===== config.mk =====
export PLATFORM = asap7
export DESIGN_NAME = mem_port_arbiter
export DESIGN_NICKNAME = d
export VERILOG_FILES = /design/src/rtl/mem_port_arbiter.sv
export SDC_FILE = /design/constraint.sdc
export NUM_CORES = 1
export LEC_CHECK = 0
export BUFFER_PORTS_ARGS = -buffer_cell BUFx4_ASAP7_75t_R
export CAP_MARGIN = 20
export CORE_UTILIZATION = 49
export CORNER = TC
export CTS_CLUSTER_DIAMETER = 30
export DETAILED_ROUTE_END_ITERATION = 6
export PLACE_DENSITY = 0.86
export SYNTH_ARGS = -nofsm -noshare
export SYNTH_HDL_FRONTEND = slang
export SYNTH_SLANG_ARGS = --single-unit

===== constraint.sdc =====
# times in ps, capacitances in fF
create_clock -name clk_i -period 360 [get_ports clk_i]
set_input_delay 18 -clock clk_i [delete_from_list [all_inputs] [get_ports clk_i]]
set_output_delay 18 -clock clk_i [all_outputs]
set_load 2 [all_outputs]

===== src/rtl/mem_port_arbiter.sv =====
// Purpose : shares one memory port between instruction fetch (if_*) and load/store (dm_*).
// Latency : gnt combinational in IDLE, mem_req from the next cycle, rvalid one cycle after mem_ack (min 2).
// Backpress: one transaction outstanding; requests are held by the requester until gnt, mem_req held until mem_ack.
//
// Ports
//   clk_i, reset_i                 clock (rising edge), asynchronous active-high reset
//   if_req_i/if_addr_i             fetch request; if_gnt_o accept; if_rvalid_o/if_rdata_o/if_err_o response
//   dm_req_i/dm_we_i/dm_be_i/
//   dm_addr_i/dm_wdata_i           load/store request; dm_gnt_o accept; dm_rvalid_o/dm_rdata_o/dm_err_o response
//   mem_req_o/mem_we_o/mem_be_o/
//   mem_addr_o/mem_wdata_o         memory request, held until mem_ack_i; mem_rdata_i valid with mem_ack_i
//
// Build option: define MEM_ARB_FAIR_EN to limit consecutive dm grants to MAX_DM_BURST while a fetch waits.
// Without it dm has strict priority and fetch may starve.

module mem_port_arbiter #(
    parameter int unsigned AW           = 32,
    parameter int unsigned DW           = 32,
    parameter int unsigned TIMEOUT      = 64,
    parameter int unsigned MAX_DM_BURST = 4
) (
    input  logic              clk_i,
    input  logic              reset_i,
    input  logic              if_req_i,
    input  logic [AW-1:0]     if_addr_i,
    output logic              if_gnt_o,
    output logic              if_rvalid_o,
    output logic [DW-1:0]     if_rdata_o,
    output logic              if_err_o,
    input  logic              dm_req_i,
    input  logic              dm_we_i,
    input  logic [DW/8-1:0]   dm_be_i,
    input  logic [AW-1:0]     dm_addr_i,
    input  logic [DW-1:0]     dm_wdata_i,
    output logic              dm_gnt_o,
    output logic              dm_rvalid_o,
    output logic [DW-1:0]     dm_rdata_o,
    output logic              dm_err_o,
    output logic              mem_req_o,
    output logic              mem_we_o,
    output logic [DW/8-1:0]   mem_be_o,
    output logic [AW-1:0]     mem_addr_o,
    output logic [DW-1:0]     mem_wdata_o,
    input  logic              mem_ack_i,
    input  logic [DW-1:0]     mem_rdata_i
);

    localparam int unsigned BW = DW / 8;
    // Counter sized for the timeout alone; a 1-bit stub when the timeout is disabled.
    localparam int unsigned CW = (TIMEOUT > 0) ? $clog2(TIMEOUT + 1) : 1;
    localparam logic [CW-1:0] CNT_LAST = (TIMEOUT > 0) ? CW'(TIMEOUT - 1) : '0;
    localparam logic [CW-1:0] CNT_MAX  = '1;

    localparam logic [0:0] S_IDLE = 1'b0;
    localparam logic [0:0] S_WAIT = 1'b1;

    localparam logic OWN_IF = 1'b0;
    localparam logic OWN_DM = 1'b1;

    logic [0:0]    state_q, state_d;
    logic          owner_q, owner_d;
    logic          we_q, we_d;
    logic [BW-1:0] be_q, be_d;
    logic [AW-1:0] addr_q, addr_d;
    logic [DW-1:0] wdata_q, wdata_d;
    logic [CW-1:0] cnt_q, cnt_d;
    logic [DW-1:0] rdata_q, rdata_d;
    logic          rvalid_q, rvalid_d;
    logic          err_q, err_d;

    logic is_idle;
    logic force_if;
    logic dm_win;
    logic if_win;
    logic grant;
    logic timeout_hit;

`ifdef MEM_ARB_FAIR_EN
    localparam int unsigned SW = (MAX_DM_BURST > 0) ? $clog2(MAX_DM_BURST + 1) : 1;
    logic [SW-1:0] streak_q, streak_d;

    // Once dm has won MAX_DM_BURST times in a row over a waiting fetch, fetch takes the next slot.
    assign force_if = if_req_i && (streak_q >= SW'(MAX_DM_BURST));

    always_comb begin
        streak_d = streak_q;
        if (grant) begin
            if (!dm_win || !if_req_i) begin
                streak_d = '0;
            end else begin
                streak_d = streak_q + SW'(1);
            end
        end
    end

    always_ff @(posedge clk_i or posedge reset_i) begin
        if (reset_i) begin
            streak_q <= '0;
        end else begin
            streak_q <= streak_d;
        end
    end
`else
    assign force_if = 1'b0;
`endif

    assign is_idle = (state_q == S_IDLE);
    assign dm_win  = dm_req_i && !force_if;
    assign if_win  = if_req_i && !dm_win;
    assign grant   = is_idle && (dm_win || if_win);

    assign dm_gnt_o = is_idle && dm_win;
    assign if_gnt_o = is_idle && if_win;

    // Ack on the last allowed cycle still counts as success, hence the !mem_ack_i term.
    assign timeout_hit = (TIMEOUT != 0) && (cnt_q == CNT_LAST) && !mem_ack_i;

    always_comb begin
        state_d  = state_q;
        owner_d  = owner_q;
        we_d     = we_q;
        be_d     = be_q;
        addr_d   = addr_q;
        wdata_d  = wdata_q;
        cnt_d    = cnt_q;
        rdata_d  = rdata_q;
        rvalid_d = 1'b0;
        err_d    = 1'b0;
        case (state_q)
            S_IDLE: begin
                // mem_ack_i seen here is late or spurious and is deliberately ignored.
                if (grant) begin
                    state_d = S_WAIT;
                    owner_d = dm_win ? OWN_DM : OWN_IF;
                    addr_d  = dm_win ? dm_addr_i : if_addr_i;
                    we_d    = dm_win && dm_we_i;
                    be_d    = dm_win ? dm_be_i : '1;
                    wdata_d = dm_win ? dm_wdata_i : '0;
                    cnt_d   = '0;
                end
            end
            S_WAIT: begin
                if (mem_ack_i) begin
                    state_d  = S_IDLE;
                    rdata_d  = we_q ? '0 : mem_rdata_i;
                    rvalid_d = 1'b1;
                end else if (timeout_hit) begin
                    state_d  = S_IDLE;
                    rdata_d  = '0;
                    rvalid_d = 1'b1;
                    err_d    = 1'b1;
                end else if (cnt_q != CNT_MAX) begin
                    cnt_d = cnt_q + CW'(1);
                end
            end
            default: begin
                state_d = S_IDLE;
            end
        endcase
    end

    always_ff @(posedge clk_i or posedge reset_i) begin
        if (reset_i) begin
            state_q  <= S_IDLE;
            owner_q  <= OWN_IF;
            we_q     <= 1'b0;
            be_q     <= '0;
            addr_q   <= '0;
            wdata_q  <= '0;
            cnt_q    <= '0;
            rdata_q  <= '0;
            rvalid_q <= 1'b0;
            err_q    <= 1'b0;
        end else begin
            state_q  <= state_d;
            owner_q  <= owner_d;
            we_q     <= we_d;
            be_q     <= be_d;
            addr_q   <= addr_d;
            wdata_q  <= wdata_d;
            cnt_q    <= cnt_d;
            rdata_q  <= rdata_d;
            rvalid_q <= rvalid_d;
            err_q    <= err_d;
        end
    end

    assign mem_req_o   = (state_q == S_WAIT);
    assign mem_we_o    = we_q;
    assign mem_be_o    = be_q;
    assign mem_addr_o  = addr_q;
    assign mem_wdata_o = wdata_q;

    // Responses are steered to the owner only; the other side stays quiet.
    assign if_rvalid_o = rvalid_q && (owner_q == OWN_IF);
    assign if_err_o    = err_q    && (owner_q == OWN_IF);
    assign if_rdata_o  = (owner_q == OWN_IF) ? rdata_q : '0;
    assign dm_rvalid_o = rvalid_q && (owner_q == OWN_DM);
    assign dm_err_o    = err_q    && (owner_q == OWN_DM);
    assign dm_rdata_o  = (owner_q == OWN_DM) ? rdata_q : '0;

endmodule


===== asap7_excerpts/config.mk =====
# From asap7/config.mk (excerpt)
# A value set with ?= is a default, which the design's own settings replace.
export DONT_USE_CELLS          = *x1p*_ASAP7* *xp*_ASAP7*
export DONT_USE_CELLS          += SDF* ICG*
export MIN_ROUTING_LAYER       ?= M2
export MIN_CLK_ROUTING_LAYER   ?= M4
export MAX_ROUTING_LAYER       ?= M7

===== asap7_excerpts/tech.lef =====
# From asap7/lef/asap7_tech_1x_201209.lef (excerpt)
LAYER M1
  TYPE ROUTING ;
  DIRECTION VERTICAL ;
  PITCH 0.036 ;
  WIDTH 0.018 ;
END M1
LAYER M2
  TYPE ROUTING ;
  DIRECTION HORIZONTAL ;
  WIDTH 0.018 ;
  PITCH 0.045 0.036 ;
END M2
LAYER M3
  TYPE ROUTING ;
  DIRECTION VERTICAL ;
  PITCH 0.036 ;
  WIDTH 0.018 ;
END M3
LAYER M4
  TYPE ROUTING ;
  DIRECTION HORIZONTAL ;
  PITCH 0.048 ;
  WIDTH 0.024 ;
END M4
LAYER M5
  TYPE ROUTING ;
  DIRECTION VERTICAL ;
  PITCH 0.048 ;
  WIDTH 0.024 ;
END M5
LAYER M6
  TYPE ROUTING ;
  DIRECTION HORIZONTAL ;
  PITCH 0.064 ;
  WIDTH 0.032 ;
END M6
LAYER M7
  TYPE ROUTING ;
  DIRECTION VERTICAL ;
  PITCH 0.064 ;
  WIDTH 0.032 ;
  TYPE ROUTING ;
  DIRECTION VERTICAL ;
END M7
# From asap7/lef/asap7sc7p5t_28_R_1x_220121a.lef (excerpt)
SITE asap7sc7p5t
  CLASS CORE ;
  SIZE 0.054 BY 0.270 ;
END asap7sc7p5t

===== asap7_excerpts/setRC.tcl =====
# From asap7/setRC.tcl (excerpt)
# kohm/um and fF/um, for estimates until the routed wires are extracted.
set_layer_rc -layer M2 -resistance 4.62311E-02 -capacitance 1.84542E-01
set_layer_rc -layer M3 -resistance 3.63251E-02 -capacitance 1.53955E-01
set_layer_rc -layer M4 -resistance 2.03083E-02 -capacitance 1.89434E-01
set_layer_rc -layer M5 -resistance 1.93005E-02 -capacitance 1.71593E-01
set_layer_rc -layer M6 -resistance 1.18619E-02 -capacitance 1.76146E-01
set_layer_rc -layer M7 -resistance 1.25311E-02 -capacitance 1.47030E-01
set_wire_rc -signal -resistance 3.23151E-02 -capacitance 1.73323E-01
set_wire_rc -clock -resistance 5.13971E-02 -capacitance 1.44549E-01

===== asap7_excerpts/cells.lib =====
/* An excerpt, not the whole library; the values are those that the flow read. Cells: for some kinds
   of gate, the type with the most total area after synthesis of the first run. It also covers part
   of the worst setup path after layout of the first run. Some of that path's arcs have their delay
   table, with only the index points near the path's slews and loads. Where several tables fit an
   arc's edges, the slowest sets its delay; tables that set no delay on this path are left out.
   Units and nominal conditions, the same in each file, are given once. Everything else is left out.
   */
/* asap7/lib/NLDM/asap7sc7p5t_AO_RVT_TT_nldm_211120.lib.gz */
library (asap7sc7p5t_AO_RVT_TT_nldm_211120) {
  delay_model : table_lookup;
  capacitive_load_unit (1,ff);
  leakage_power_unit : "1pW";
  time_unit : "1ps";
  voltage_unit : "1V";
  input_threshold_pct_fall : 50;
  input_threshold_pct_rise : 50;
  nom_temperature : 25;
  nom_voltage : 0.7;
  output_threshold_pct_fall : 50;
  output_threshold_pct_rise : 50;
  slew_lower_threshold_pct_fall : 10;
  slew_lower_threshold_pct_rise : 10;
  slew_upper_threshold_pct_fall : 90;
  slew_upper_threshold_pct_rise : 90;
  operating_conditions (PVT_0P7V_25C) {
    process : 1;
    temperature : 25;
    voltage : 0.7;
  }
  lu_table_template (delay_template_7x7_x1) {
    variable_1 : input_net_transition;
    variable_2 : total_output_net_capacitance;
  }
  cell (AO21x2_ASAP7_75t_R) {
    area : 0.10206;
    pin (Y) {
      direction : output;
      function : "(A1 * A2) + (B)";
      timing () {
        related_pin : "A2";
        timing_sense : positive_unate;
        timing_type : combinational;
        cell_fall (delay_template_7x7_x1) {
          index_1 ("10, 20, 40");
          index_2 ("5.76, 11.52, 23.04, 46.08");
          values ( \
            "34.1788, 44.0796, 63.0937, 100.579", \
            "37.1796, 47.2686, 66.2733, 103.749", \
            "43.0959, 53.2107, 72.2346, 109.7" \
          );
        }
      }
    }
    pin (A1) {
      direction : input;
      capacitance : 0.556339;
    }
    pin (A2) {
      direction : input;
      capacitance : 0.5718;
    }
    pin (B) {
      direction : input;
      capacitance : 0.572446;
    }
  }
  cell (AO32x1_ASAP7_75t_R) {
    area : 0.11664;
    leakage_power () {
      value : 118.948;
    }
    pin (Y) {
      direction : output;
      function : "(A1 * A2 * A3) + (B1 * B2)";
      timing () {
        related_pin : "B1";
        timing_sense : positive_unate;
        timing_type : combinational;
        when : "(A1 * A2 * !A3 * B2)";
        cell_fall (delay_template_7x7_x1) {
          index_1 ("80, 160");
          index_2 ("0.72, 1.44");
          values ( \
            "48.9623, 52.5583", \
            "62.83, 66.6937" \
          );
        }
      }
    }
    pin (A1) {
      direction : input;
      capacitance : 0.502399;
    }
    pin (A2) {
      direction : input;
      capacitance : 0.416872;
    }
    pin (A3) {
      direction : input;
      capacitance : 0.465327;
    }
    pin (B1) {
      direction : input;
      capacitance : 0.443051;
    }
    pin (B2) {
      direction : input;
      capacitance : 0.401133;
    }
  }
}
/* asap7/lib/NLDM/asap7sc7p5t_INVBUF_RVT_TT_nldm_220122.lib.gz */
library (asap7sc7p5t_INVBUF_RVT_TT_nldm_211120) {
  cell (INVx1_ASAP7_75t_R) {
    area : 0.04374;
    leakage_power () {
      value : 51.1588;
    }
    pin (Y) {
      direction : output;
      function : "!A";
    }
    pin (A) {
      direction : input;
      capacitance : 0.619928;
    }
  }
}
/* asap7/lib/NLDM/asap7sc7p5t_SEQ_RVT_TT_nldm_220123.lib */
library (asap7sc7p5t_SEQ_RVT_TT_nldm_220123) {
  lu_table_template (delay_template_7x7) {
    variable_1 : input_net_transition;
    variable_2 : total_output_net_capacitance;
  }
  cell (DFFASRHQNx1_ASAP7_75t_R) {
    area : 0.37908;
    leakage_power () {
      value : 288.555;
    }
    pin (QN) {
      direction : output;
      function : "IQN";
      timing () {
        related_pin : "CLK";
        timing_sense : non_unate;
        timing_type : rising_edge;
        cell_fall (delay_template_7x7) {
          index_1 ("20, 40");
          index_2 ("2.88, 5.76");
          values ( \
            "72.3062, 85.7377", \
            "77.9739, 91.4094" \
          );
        }
      }
    }
    pin (CLK) {
      direction : input;
      capacitance : 0.462899;
    }
    pin (D) {
      direction : input;
      capacitance : 0.561679;
    }
    pin (RESETN) {
      direction : input;
      capacitance : 0.73979;
    }
    pin (SETN) {
      direction : input;
      capacitance : 1.07945;
    }
    ff (IQN,IQNN) {
      clear : "!SETN";
      clocked_on : "CLK";
      next_state : "!D";
      preset : "!RESETN";
    }
  }
}
/* asap7/lib/NLDM/asap7sc7p5t_SIMPLE_RVT_TT_nldm_211120.lib.gz */
library (asap7sc7p5t_SIMPLE_RVT_TT_nldm_211120) {
  lu_table_template (delay_template_7x7_x1) {
    variable_1 : input_net_transition;
    variable_2 : total_output_net_capacitance;
  }
  cell (OR3x1_ASAP7_75t_R) {
    area : 0.08748;
    pin (Y) {
      direction : output;
      function : "(A) + (B) + (C)";
      timing () {
        related_pin : "C";
        timing_sense : positive_unate;
        timing_type : combinational;
        cell_fall (delay_template_7x7_x1) {
          index_1 ("20, 40");
          index_2 ("0.72, 1.44, 2.88");
          values ( \
            "31.1625, 34.7543, 40.6799", \
            "34.8504, 38.4776, 44.4442" \
          );
        }
      }
    }
    pin (A) {
      direction : input;
      capacitance : 0.591509;
    }
    pin (B) {
      direction : input;
      capacitance : 0.553062;
    }
    pin (C) {
      direction : input;
      capacitance : 0.553348;
    }
  }
  cell (OR5x1_ASAP7_75t_R) {
    area : 0.11664;
    pin (Y) {
      direction : output;
      function : "(A) + (B) + (C) + (D) + (E)";
      timing () {
        related_pin : "C";
        timing_sense : positive_unate;
        timing_type : combinational;
        cell_fall (delay_template_7x7_x1) {
          index_1 ("20, 40, 80");
          index_2 ("2.88, 5.76");
          values ( \
            "57.9767, 69.8347", \
            "61.8386, 73.7033", \
            "68.5777, 80.5696" \
          );
        }
      }
    }
    pin (A) {
      direction : input;
      capacitance : 0.516661;
    }
    pin (B) {
      direction : input;
      capacitance : 0.469667;
    }
    pin (C) {
      direction : input;
      capacitance : 0.468006;
    }
    pin (D) {
      direction : input;
      capacitance : 0.468636;
    }
    pin (E) {
      direction : input;
      capacitance : 0.505944;
    }
  }
}

* Word level (Yosys, flattened, before mapping)
Index checks and enable logic that the tools add are counted.
** Cells by class
- Add/sub/neg operators :: 1
- Mux-type cells :: 23
- Reduce and logical (&&, ||, !) cells :: 17
- Equal/unequal tests :: 6
- Bitwise operators :: 2
** Operator list (number)
- 32-bit two-way mux :: 7
- 7-bit two-way mux :: 4
- 7-bit case mux with 2 select lines :: 1
- 1-bit logical AND :: 10
- 1-bit two-way mux :: 9
- 7-bit by 1-bit adder with 7-bit output, second input constant :: 1
- 7-bit by 6-bit equality test with 1-bit output, second input constant :: 1
- 7-bit inequality test, second input constant :: 1
- 4-bit two-way mux :: 1
- 2-bit by 1-bit inequality test with 1-bit output, second input constant :: 2
- 2-bit inequality test, second input constant :: 2
- 2-bit AND reduction :: 2
- 4-bit AND reduction :: 1
- 1-bit zero test :: 2
- 1-bit inverter :: 2
- 1-bit case mux with 2 select lines :: 1
- 2-bit nonzero test :: 1
- 1-bit logical OR :: 1
** Storage, ports and cells
- Flip-flop bits (word level) :: 112
- Output and inout bits :: 140

* Depth between registers and ports, before layout
Gate-level depths: netlist of the first run.
- Depth in word-level cells :: 6
- Depth in mapped cells :: 5
- Gate-level depth less buffers :: 4

* Worst setup path after synthesis of the first run
No wires, ideal clock.
- Kind :: register to register
- Start point :: register cnt_q[2]
- End point :: register rdata_q[31]
- Library setup time :: 8.7 ps
- Data required time :: 351.3 ps
- Data arrival time :: 253.4 ps
- Cell stages (with the launch flop) :: 6
- Setup slack :: 97.9 ps
- Path buffers :: 1
- Cells stage by stage :: DFFASRHQNx1 > OR5x1 > OR3x1 > AO21x2 > BUFx6f > AO32x1
** On the way
- Longest elaborated chain between the ends :: 4
** RTL lines
- from (decl) :: line 66 : logic [CW-1:0] cnt_q, cnt_d;
- from (signal assigned) :: line 181 : cnt_q <= cnt_d;
- 7-bit by 6-bit equality test with 1-bit output :: line 116 : assign timeout_hit = (TIMEOUT != 0) && (cnt_q == CNT_LAST) && !mem_ack_i;
- 1-bit logical AND :: line 116
- 2-bit nonzero test (no source line)
- 2-bit AND reduction (no source line)
- to (signal assigned) :: line 182 : rdata_q <= rdata_d;
- to (decl) :: line 67 : logic [DW-1:0] rdata_q, rdata_d;
No other way between the ends.
A chain may end at the register's enable or synchronous reset.

* Worst setup path in the final report of the first run
- Start point :: register cnt_q[2]
- End point :: register rdata_q[5]
Same word-level chain as after synthesis.

* Cells and area after synthesis of the first run, for the excerpt's cell types
** Instances and area
- DFFASRHQNx1 :: number 112, area 42.457 µm²
- AO32x1 :: number 65, area 7.582 µm²
- INVx1 :: number 151, area 6.605 µm²
- OR3x1 :: number 4, area 0.350 µm²
- OR5x1 :: number 1, area 0.117 µm²
- AO21x2 :: number 1, area 0.102 µm²
- other types (16) :: number 245, area 23.532 µm²
- all cells :: number 579, area 80.744 µm²

* Worst setup path after layout of the first run, arc by arc
Extracted parasitics: loads include the wires, and delays are computed at the effective capacitance, not at the whole load.
** Launch
- Kind :: register to register
- Clock arrival at the launching flip-flop :: 67.1 ps
** Arcs
- DFFASRHQNx1 :: timing arc CLK to QN, edge in and out rise to fall, input wire delay 0.0 ps, slew at the input 31.0 ps, load capacitance 4.53 fF, cell delay 82.9 ps
- OR5x1 :: timing arc C to Y, edge in and out fall to fall, input wire delay 0.3 ps, slew at the input 51.4 ps, load capacitance 3.19 fF, cell delay 64.9 ps
- OR3x1 :: timing arc C to Y, edge in and out fall to fall, input wire delay 0.3 ps, slew at the input 34.9 ps, load capacitance 1.27 fF, cell delay 36.6 ps
- AO21x2 :: timing arc A2 to Y, edge in and out fall to fall, input wire delay 0.1 ps, slew at the input 16.5 ps, load capacitance 20.20 fF, cell delay 57.4 ps
- AO32x1 :: timing arc B1 to Y, edge in and out fall to fall, input wire delay 7.3 ps, slew at the input 83.4 ps, load capacitance 0.89 fF, cell delay 50.4 ps
** End of the path
- Data arrival time :: 367.3 ps
- Data required time :: 421.7 ps
- Setup slack :: 54.4 ps

==> flow_metrics.env, run 1 <==
export IMPL_outcome="finished clean"
export IMPL_cts_max_level=3
export IMPL_finalSetupViolations=0
export IMPL_crit_required_ps=422
export IMPL_place_port_buffers=277
export IMPL_fp_dieW_um=14.8
export IMPL_r2r_end="rdata_q[5]"
export IMPL_initial_core_util_pct=49.7
export IMPL_fmax_mhz=3270
export IMPL_cp_max_fo=33
export IMPL_synth_warnings=1
export IMPL_yosys_top_cells_area="DFFASRHQNx1, AO32x1, INVx1"
export IMPL_drt_vias_per_instance=6.29
export IMPL_cts_made_buffers=9
export IMPL_ff2ff_setup_slack_ps=54
export IMPL_cp_end_kind="register"
export IMPL_setup_tns_ps=0
export IMPL_overflow=0
export IMPL_layout_drive_gt1_share_pct=50.8
export IMPL_first_pass_iters=4
export IMPL_hpwl_um=1550
export IMPL_cpMaxStageDelayCell="DFFASRHQNx1"
export IMPL_path_buf_inv=0
export IMPL_synth_yosys_seq_area_share_pct=52.6
export IMPL_crit_start="cnt_q[2]"
export IMPL_io_pins=278
export IMPL_ys_types=22
export IMPL_fin_cells=1251
export IMPL_hold_path_class="in -> reg"
export IMPL_root_buffer="BUFx4"
export IMPL_path_clk_slew_ps=31
export IMPL_cts_tree="built"
export IMPL_synthToLayoutAreaGrowth_pct=62.5
export IMPL_clk_latency_ps=67
export IMPL_synth_seq_cells=112
export IMPL_final_nets=1292
export IMPL_std_cell_rows=47
export IMPL_clock_skew_final_ps=5.26
export IMPL_maxSlewHeadroom_pct=42.3
export IMPL_path_cells="OR5x1 -> OR3x1 -> AO21x2 -> AO32x1"
export IMPL_coreArea_um2=162
export IMPL_grt_start_max_net_pins=99
export IMPL_num_antenna_cells=0
export IMPL_syn_cell_area_um2=80.7
export IMPL_critPathKind="reg -> reg"
export IMPL_drc_errors=0
export IMPL_drt_wl_total_um=2380
export IMPL_vias=7864
export IMPL_setup_ws_ps=54.4
export IMPL_hold_viol=0
export IMPL_cp_depth=4
export IMPL_vdd_drop_max_mv=3.68
export IMPL_slew_violations=0
export IMPL_yosysTopAreaCell="DFFASRHQNx1"
export IMPL_dp_slack_ps=68.0
export IMPL_drt_antenna_violating_nets=0
export IMPL_grt_pass1_wl_um=3740
export IMPL_cts_buffer_depth=2
export IMPL_rr_worst_depth=4
export IMPL_grt_total_usage_pct=13.1
export IMPL_place_congestion=0.575
export IMPL_synth_top_area_share_pct=52.6
export IMPL_rsz0062_at_grt="false"
export IMPL_postSynthAreaPerCell_um2=0.139
export IMPL_synth_cells=579
export IMPL_cts_hold_buf=207
export IMPL_cts_setup_buffers=0
export IMPL_dp_cells=1028
export IMPL_maxCapViolCount=0
export IMPL_grt_pass1_vias=7617
export IMPL_endpoint="rdata_q[5]"
export IMPL_fin_crit_ps=306
export IMPL_critPathArrivalTime_ps=367
export IMPL_clock_sinks=112
export IMPL_first_iter_violations=235
export IMPL_leakagePower_nw=102
export IMPL_cp_start_kind="register"
export IMPL_dieHeight_um=14.8
export IMPL_timing_rr_start="cnt_q[2]"
export IMPL_cts_resized=0
export IMPL_cpLargestDelayFamily="compound AO/OA/AOI/OAI gates"
export IMPL_dieArea_um2=220
export IMPL_worst_slew_pin_slew_ps=185
export IMPL_p_per_area_nw_per_um2=12000
export IMPL_nFillCells=673
export IMPL_critPathMaxStageDelay_ps=83
export IMPL_drt_wirelength_per_cell_um=1.91
export IMPL_finalCritPeriodShare_pct=84.9
[cells in the mapped netlist (all sizes together)]
master,n
INV,151
DFFASRHQN,112
AO32,65
BUF,44
NAND2,37
NOR2,37
AND2,36
AOI21,32
OA211,32
OAI22,7
OA21,6
AO21,4
OR3,4
AND3,3
OAI21,3
OR4,2
AOI211,1
OR2,1
OR5,1
TIEHI,1
[through the flow]
| step | total power, mW | hold slack, ps | utilization (%) | cell area (um2) |
|---|---|---|---|---|
| 2_1_floorplan | 1.02 | 23.3 | - | 85.6 |
| 3_3_place_gp | 1.32 | 48.4 | 70.4 | 114 |
| 3_5_place_dp | 1.33 | 49.2 | 70.4 | 114 |
| 4_1_cts | 1.57 | 0.318 | 80.7 | 131 |
| 5_1_grt | 1.62 | 4.18 | 80.8 | 131 |
| 6_report | 1.57 | 7.73 | 80.8 | 131 |
[worst min-delay path by stage]
stage                  start             end  cells after the start
2_1_floorplan     dm_be_i[0]     mem_be_o[0]                      2
3_3_place_gp      dm_be_i[3]     mem_be_o[3]                      3
3_5_place_dp      dm_be_i[2]     mem_be_o[2]                      3
4_1_cts              reset_i     rdata_q[13]                      3
5_1_grt        dm_addr_i[15]  mem_addr_o[15]                      5
6_report       dm_addr_i[15]  mem_addr_o[15]                      5
[state kept, by name (all words and copies together), names as in the netlist]
signal	count
mem_req_o	1
mem_be_o	4
err_q	1
mem_we_o	1
owner_q	1
cnt_q	7
mem_addr_o	32
rdata_q	32
rvalid_q	1
mem_wdata_o	32
[cell families (layout without fill, tap and decap cells)]
family	after synthesis	after routing	share of synthesized area [%]
other cells	1	112	0.0542
compound gates	150	150	21.8
simple gates	121	121	13.2
buf+inv	195	662	12.4
flops	112	112	52.6
[cells in the final DEF, fill, tap and decap left out, types with 2 or more instances in the layout]
cell type,n
BUFx4,286
OA21x2,6
DFFASRHQNx1,112
AND2x2,36
NOR2x1,37
AND3x1,3
BUFx6f,3
AOI21x1,32
OR3x1,4
AO32x1,65
BUFx3,8
INVx1,150
OA211x2,32
NAND2x1,37
TIEHIx1,112
BUFx2,209
OAI21x1,3
OR4x1,2
OAI22x1,7
AO21x1,3
BUFx8,3
INVx4,2
[layout make-up]
cell class / count / area [um2] / area share, %
timing repair buffer: 497 / 44.6 / 34.0
sequential: 112 / 42.5 / 32.4
clock inverter: 2 / 0.175 / 0.133
clock buffer: 12 / 1.44 / 1.10
tap: 94 / 2.74 / 2.09
tie: 112 / 4.90 / 3.73
multi-input combinational: 271 / 28.2 / 21.5
inverter: 151 / 6.63 / 5.06
[metal layers]
| layer | wire, um | vias up | global-route usage, % |
|---|---|---|---|
| M2 | 702 | 4077 | 26.2 |
| M1 | - | 2914 | - |
| M4 | 379 | 156 | 6.82 |
| M5 | 127 | 0 | 4.51 |
| M3 | 1180 | 717 | 26.6 |
| M6 | 0 | 0 | 0 |
| M7 | 0 | - | 0 |
[where the power goes]
group          switching (mW)  total, mW  internal (mW)
combinational           0.380      0.804          0.424
clock                   0.116      0.192         0.0760
sequential             0.0838      0.579          0.495
[worst reg2reg max path, stage delays in order (launching register included)]
cell and delay (ps):
DFFASRHQNx1 83, OR5x1 65, OR3x1 37, AO21x2 57, AO32x1 58
No activity file was read; power rests on OpenSTA's default activity.
==> inputs of run 2 (changes only) <==
clock period = 290 ps   (was 360 ps; I/O delays follow)
==> run 2 against run 1 <==
Critical path depth is the same; wire length grew 1.8%; combinational power is 29% higher; sequential share of layout area is 0.59 points lower; largest cell class unchanged; highest routed layer unchanged; sequential power rose by 23%; largest power group unchanged; cell area up 1.8%.
==> flow_metrics.env, run 2 (synthesis gave the netlist of run 1 again) <==
export IMPL_dieHeight_um=14.8
export IMPL_layout_commonest_cell="BUFx4"
export IMPL_postPlaceCellArea_um2=115
export IMPL_overflow=0
export IMPL_drc_errors=0
export IMPL_final_nets=1315
export IMPL_dp_cells=1037
export IMPL_hpwl_um=1590
export IMPL_synthToLayoutAreaGrowth_pct=65.5
export IMPL_grt_total_usage_pct=13.4
export IMPL_cp_max_fo=33
export IMPL_cpMaxStageDelayCell="DFFASRHQNx1"
export IMPL_slew_violations=0
export IMPL_initial_core_util_pct=49.7
export IMPL_nFillCells=646
export IMPL_hold_viol=0
export IMPL_dieArea_um2=220
export IMPL_drt_vias_per_instance=6.28
export IMPL_cp_end_kind="register"
export IMPL_m3_length_um=1190
export IMPL_worst_slew_pin_slew_ps=144
export IMPL_layout_cells_most_common_list="BUFx4, BUFx2, INVx1, DFFASRHQNx1, TIEHIx1"
export IMPL_finalCritPeriodShare_pct=97.0
export IMPL_first_iter_violations=253
export IMPL_io_pins=278
export IMPL_cp_start_kind="register"
export IMPL_clock_skew_final_ps=5.35
export IMPL_critPathArrivalTime_ps=344
export IMPL_crit_required_ps=353
export IMPL_cts_made_buffers=9
export IMPL_maxSlewHeadroom_pct=55.1
export IMPL_fmax_mhz=3560
export IMPL_clock_sinks=112
export IMPL_critPathKind="reg -> reg"
export IMPL_grt_start_max_net_pins=65
export IMPL_place_port_buffers=277
export IMPL_hold_path_class="in -> reg"
export IMPL_m4_length_um=358
export IMPL_fin_util_pct=82.3
export IMPL_root_buffer="BUFx4"
export IMPL_cts_max_level=3
export IMPL_clk_latency_ps=67
export IMPL_fp_dieW_um=14.8
export IMPL_grt_pass1_wl_um=3840
export IMPL_critPathMaxStageDelay_ps=65
export IMPL_maxCapViolCount=0
export IMPL_ff_latch_area_um2=42.5
export IMPL_fin_cells=1276
export IMPL_finalSetupViolations=0
export IMPL_first_pass_iters=4
export IMPL_fin_area_um2=134
export IMPL_path_clk_slew_ps=32
export IMPL_grt_pass1_vias=7746
export IMPL_multi_input_area_um2=28.3
export IMPL_vias=8008
export IMPL_std_cell_rows=47
export IMPL_fin_crit_ps=281
export IMPL_setup_tns_ps=0
export IMPL_drt_antenna_violating_nets=0
export IMPL_coreArea_um2=162
export IMPL_cpLargestDelayFamily="compound AO/OA/AOI/OAI gates"
export IMPL_cts_buffer_depth=2
export IMPL_outcome="finished clean"
export IMPL_place_congestion=0.583
export IMPL_cts_tree="built"
export IMPL_drt_wirelength_per_cell_um=1.90
export IMPL_drt_wl_total_um=2430
export IMPL_rsz0062_at_grt="false"
export IMPL_path_cells="OR5x1 -> OR3x1 -> AO21x2 -> AO32x1"
export IMPL_wl_m2_um=737
export IMPL_path_buf_inv=0
export IMPL_p_per_area_nw_per_um2=14900
export IMPL_num_antenna_cells=0
export IMPL_layout_drive_gt1_share_pct=51.9
export IMPL_leakagePower_nw=105
export IMPL_vdd_drop_max_mv=4.82
run 2: report_power, final:
part	switching [mW]	internal [mW]	leakage [nW]	total [mW]
clock	0.156	0.0918	2.15	0.247
combinational	0.489	0.549	83.3	1.04
sequential	0.0961	0.614	19.1	0.710
total	0.741	1.25	105	2.00
run 2: area by class of cell:
cell class	instances	area share, %
timing repair buffer	520	34.9
sequential	112	31.8
multi-input combinational	271	21.2
inverter	151	4.96
tie	112	3.67
tap	94	2.05
clock buffer	11	0.971
clock inverter	5	0.491
run 2: metal layers:
metal	vias up	global-route usage, %	share of wire [%]
M3	758	26.9	49
M5	0	5.43	5.9
M2	4142	27.3	30
M7	-	0	0
M6	0	0	0
M4	146	6.01	15
M1	2962	-	-
run 2: worst paths after layout:
path                            slack, ps              end  cells past startpoint           from
worst max register to register          9      rdata_q[13]                      4       cnt_q[4]
worst max-delay path                    9      rdata_q[13]                      4       cnt_q[4]
worst min-delay path                    4   mem_addr_o[23]                      5  dm_addr_i[23]
min in group asynchronous               7      mem_be_o[0]                      4        reset_i
worst min register to register         56            err_q                      1       cnt_q[6]
max in group asynchronous             176  mem_wdata_o[25]                      5        reset_i
run 2: worst register-to-register path, stage delays in order (launching register included):
cell and delay [ps]:
DFFASRHQNx1 65, OR5x1 62, OR3x1 37, AO21x2 59, AO32x1 55
run 2: stage by stage:
step                      hold slack (ps)  setup WS (ps)  power [mW]
after CTS                           -10.6           8.90        1.98
final                                3.63           8.77        2.00
after global routing               0.0214           1.05        2.06
after detailed placement             45.2           16.1        1.67
after floorplan                      19.8           27.9        1.26
after global placement               45.1           19.2        1.66
run 2: repair_timing:
| item | 4_1_cts | 5_1_grt |
|---|---|---|
| setup endpoints to repair | 2 | 2 |
| resized for setup | 0 | 3 |
| setup buffers | 1 | 0 |
| hold endpoints to repair | 145 | 10 |
| hold buffers | 212 | 10 |
==> inputs of run 3 (changes only) <==
CELL_PAD_IN_SITES_DETAIL_PLACEMENT = 2   (was default)
CELL_PAD_IN_SITES_GLOBAL_PLACEMENT = 2   (was default)
CORE_UTILIZATION = 30   (was 49)
==> run 3 against run 2 <==
The run now ends with negative setup slack unresolved; non-clock buffer count rose by 12; clock power rose by 5%; die area increased by 54%; critical endpoint is now mem_addr_o[7]; highest routed layer unchanged.
==> flow_metrics.env, run 3 (synthesis gave the netlist of run 1 again) <==
export IMPL_grt_total_usage_pct=11.8
export IMPL_ff2ff_setup_slack_ps=-2
export IMPL_final_nets=1328
export IMPL_intPower_mw=1.27
export IMPL_clock_skew_final_ps=6.05
export IMPL_dieHeight_um=18.4
export IMPL_drt_wirelength_per_cell_um=2.69
export IMPL_setup_ws_ps=-1.57
export IMPL_std_cell_rows=60
export IMPL_fmax_mhz=3430
export IMPL_layout_commonest_cell="BUFx4"
export IMPL_place_congestion=0.533
export IMPL_fin_util_pct=51.2
export IMPL_cp_start_kind="register"
export IMPL_dieArea_um2=339
export IMPL_netSwitchingFraction_pct=39.0
export IMPL_io_pins=278
export IMPL_dp_cells=1058
export IMPL_power_frac_clock_pct=12.6
export IMPL_drt_vias_per_instance=6.37
export IMPL_outcome="finished with violations"
export IMPL_timing_rr_start="mem_req_o"
export IMPL_clock_sinks=112
export IMPL_cts_tree="built"
export IMPL_min_to="mem_addr_o[26]"
export IMPL_hpwl_um=1870
export IMPL_maxSlewHeadroom_pct=62.8
export IMPL_hold_viol=0
export IMPL_drc_errors=0
export IMPL_clk_latency_ps=69
export IMPL_first_pass_iters=4
export IMPL_hold_depth=5
export IMPL_fp_dieW_um=18.4
export IMPL_rsz0062_at_grt="true"
export IMPL_total_power_mw=2.07
export IMPL_finalSetupViolations=1
export IMPL_layout_cells_most_common_list="BUFx4, BUFx2, INVx1, DFFASRHQNx1, TIEHIx1"
export IMPL_min_delay_start="dm_addr_i[26]"
export IMPL_maxCapViolCount=0
export IMPL_fin_crit_ps=292
export IMPL_cts_max_level=3
export IMPL_initial_core_util_pct=30.5
export IMPL_fin_area_um2=136
export IMPL_vdd_drop_max_mv=6.33
export IMPL_fin_cells=1315
export IMPL_critPathKind="reg -> reg"
export IMPL_crit_required_ps=342
export IMPL_drt_antenna_violating_nets=0
export IMPL_hold_path_class="in -> reg"
export IMPL_grt_pass1_wl_um=5000
export IMPL_synthToLayoutAreaGrowth_pct=68.1
export IMPL_finalCritPeriodShare_pct=101
export IMPL_postPlaceCellArea_um2=116
export IMPL_overflow=0
export IMPL_p_sw_mw=0.808
export IMPL_root_buffer="BUFx4"
export IMPL_r2r_end="mem_addr_o[7]"
export IMPL_grt_start_max_net_pins=69
export IMPL_cts_buffer_depth=2
export IMPL_critPathArrivalTime_ps=344
export IMPL_worst_slew_pin_slew_ps=119
export IMPL_cp_max_fo=34
export IMPL_p_per_area_nw_per_um2=15300
export IMPL_grt_pass1_vias=8301
export IMPL_slew_violations=0
export IMPL_seq_power_share_pct=34.7
export IMPL_violations="negative setup slack"
export IMPL_coreArea_um2=265
export IMPL_cts_made_buffers=9
export IMPL_path_clk_slew_ps=35
export IMPL_leakagePower_nw=107
export IMPL_num_antenna_cells=0
export IMPL_layout_drive_gt1_share_pct=52.5
export IMPL_first_iter_violations=155
export IMPL_place_port_buffers=277
export IMPL_vias=8376
export IMPL_cp_end_kind="register"
export IMPL_rr_worst_depth=7
export IMPL_holdWs_ps=3.36
export IMPL_power_share_combinational_pct=52.8
export IMPL_drt_wl_total_um=3540
==> run 3: cell types whose count changed in the layout (fill, tap and decap cells not counted), moves of 2 or more <==
cell | previous run | this run
BUFx10 | 1 | 3
BUFx2 | 222 | 235
BUFx6f | 6 | 3
INVx3 | 3 | 1
INVx6 | 0 | 2
==> run 3: power by group through the flow <==
stage	clock network (mW)	registers [mW]	logic, mW
floorplan	0	0.716	0.546
global placement	0	0.720	0.957
detailed placement	0	0.725	0.970
CTS	0.259	0.708	1.05
global route	0.275	0.727	1.14
finish	0.260	0.719	1.09
==> run 3: critical path, cell delays in order, from the launching register on <==
cell and delay [ps]:
DFFASRHQNx1 67, BUFx3 32, OA21x2 25, BUFx6f 24
OA211x2 53, BUFx2 21, AOI21x1 12, BUFx2 23
==> run 3: how the worst max path moves through the flow <==
stage / from / to / cells past startpoint
after floorplan: cnt_q[2] / rdata_q[31] / 5
after global placement: cnt_q[4] / rdata_q[12] / 4
after detailed placement: cnt_q[4] / rdata_q[22] / 4
after CTS: cnt_q[4] / rdata_q[4] / 4
after global routing: mem_req_o / mem_addr_o[7] / 7
final: mem_req_o / mem_addr_o[7] / 7
==> run 3: metal layers <==
metal  vias up  share of wire (%)  routed length [um]  track usage, %
M5           0                3.9                 139            3.37
M4         124                 11                 387            5.30
M2        4645                 33                1180            23.5
M6           0                  0                   0               0
M3         617                 52                1840            25.3
M7           -                  0                   0               0
M1        2990                  -                   -               -
==> run 3: what timing repair did <==
| item | CTS | global route |
|---|---|---|
| hold buffers | 217 | 17 |
| setup buffers | 1 | 5 |
| endpoints found under the hold margin | 137 | 15 |
| gates resized for setup | 1 | 2 |
| endpoints found under the setup margin | 2 | 37 |
| pin swaps | 0 | 2 |
| gates cloned | 0 | 1 |
==> run 3: cell type report <==
type	count	area [um2]
clock buffer	11	1.20
clock inverter	5	0.583
fill	1865	129
inverter	151	6.63
multi-input combinational	272	28.4
sequential	112	42.5
tap	120	3.50
tie	112	4.90
timing repair buffer	532	48.1
==> run 3: stage by stage <==
| step | setup TNS (ps) | setup slack, ps |
|---|---|---|
| 2_1_floorplan | 0 | 27.9 |
| 3_3_place_gp | 0 | 13.3 |
| 3_5_place_dp | 0 | 7.18 |
| 4_1_cts | 0 | 1.48 |
| 5_1_grt | -11.1 | -4.88 |
| 6_report | -1.57 | -1.57 |
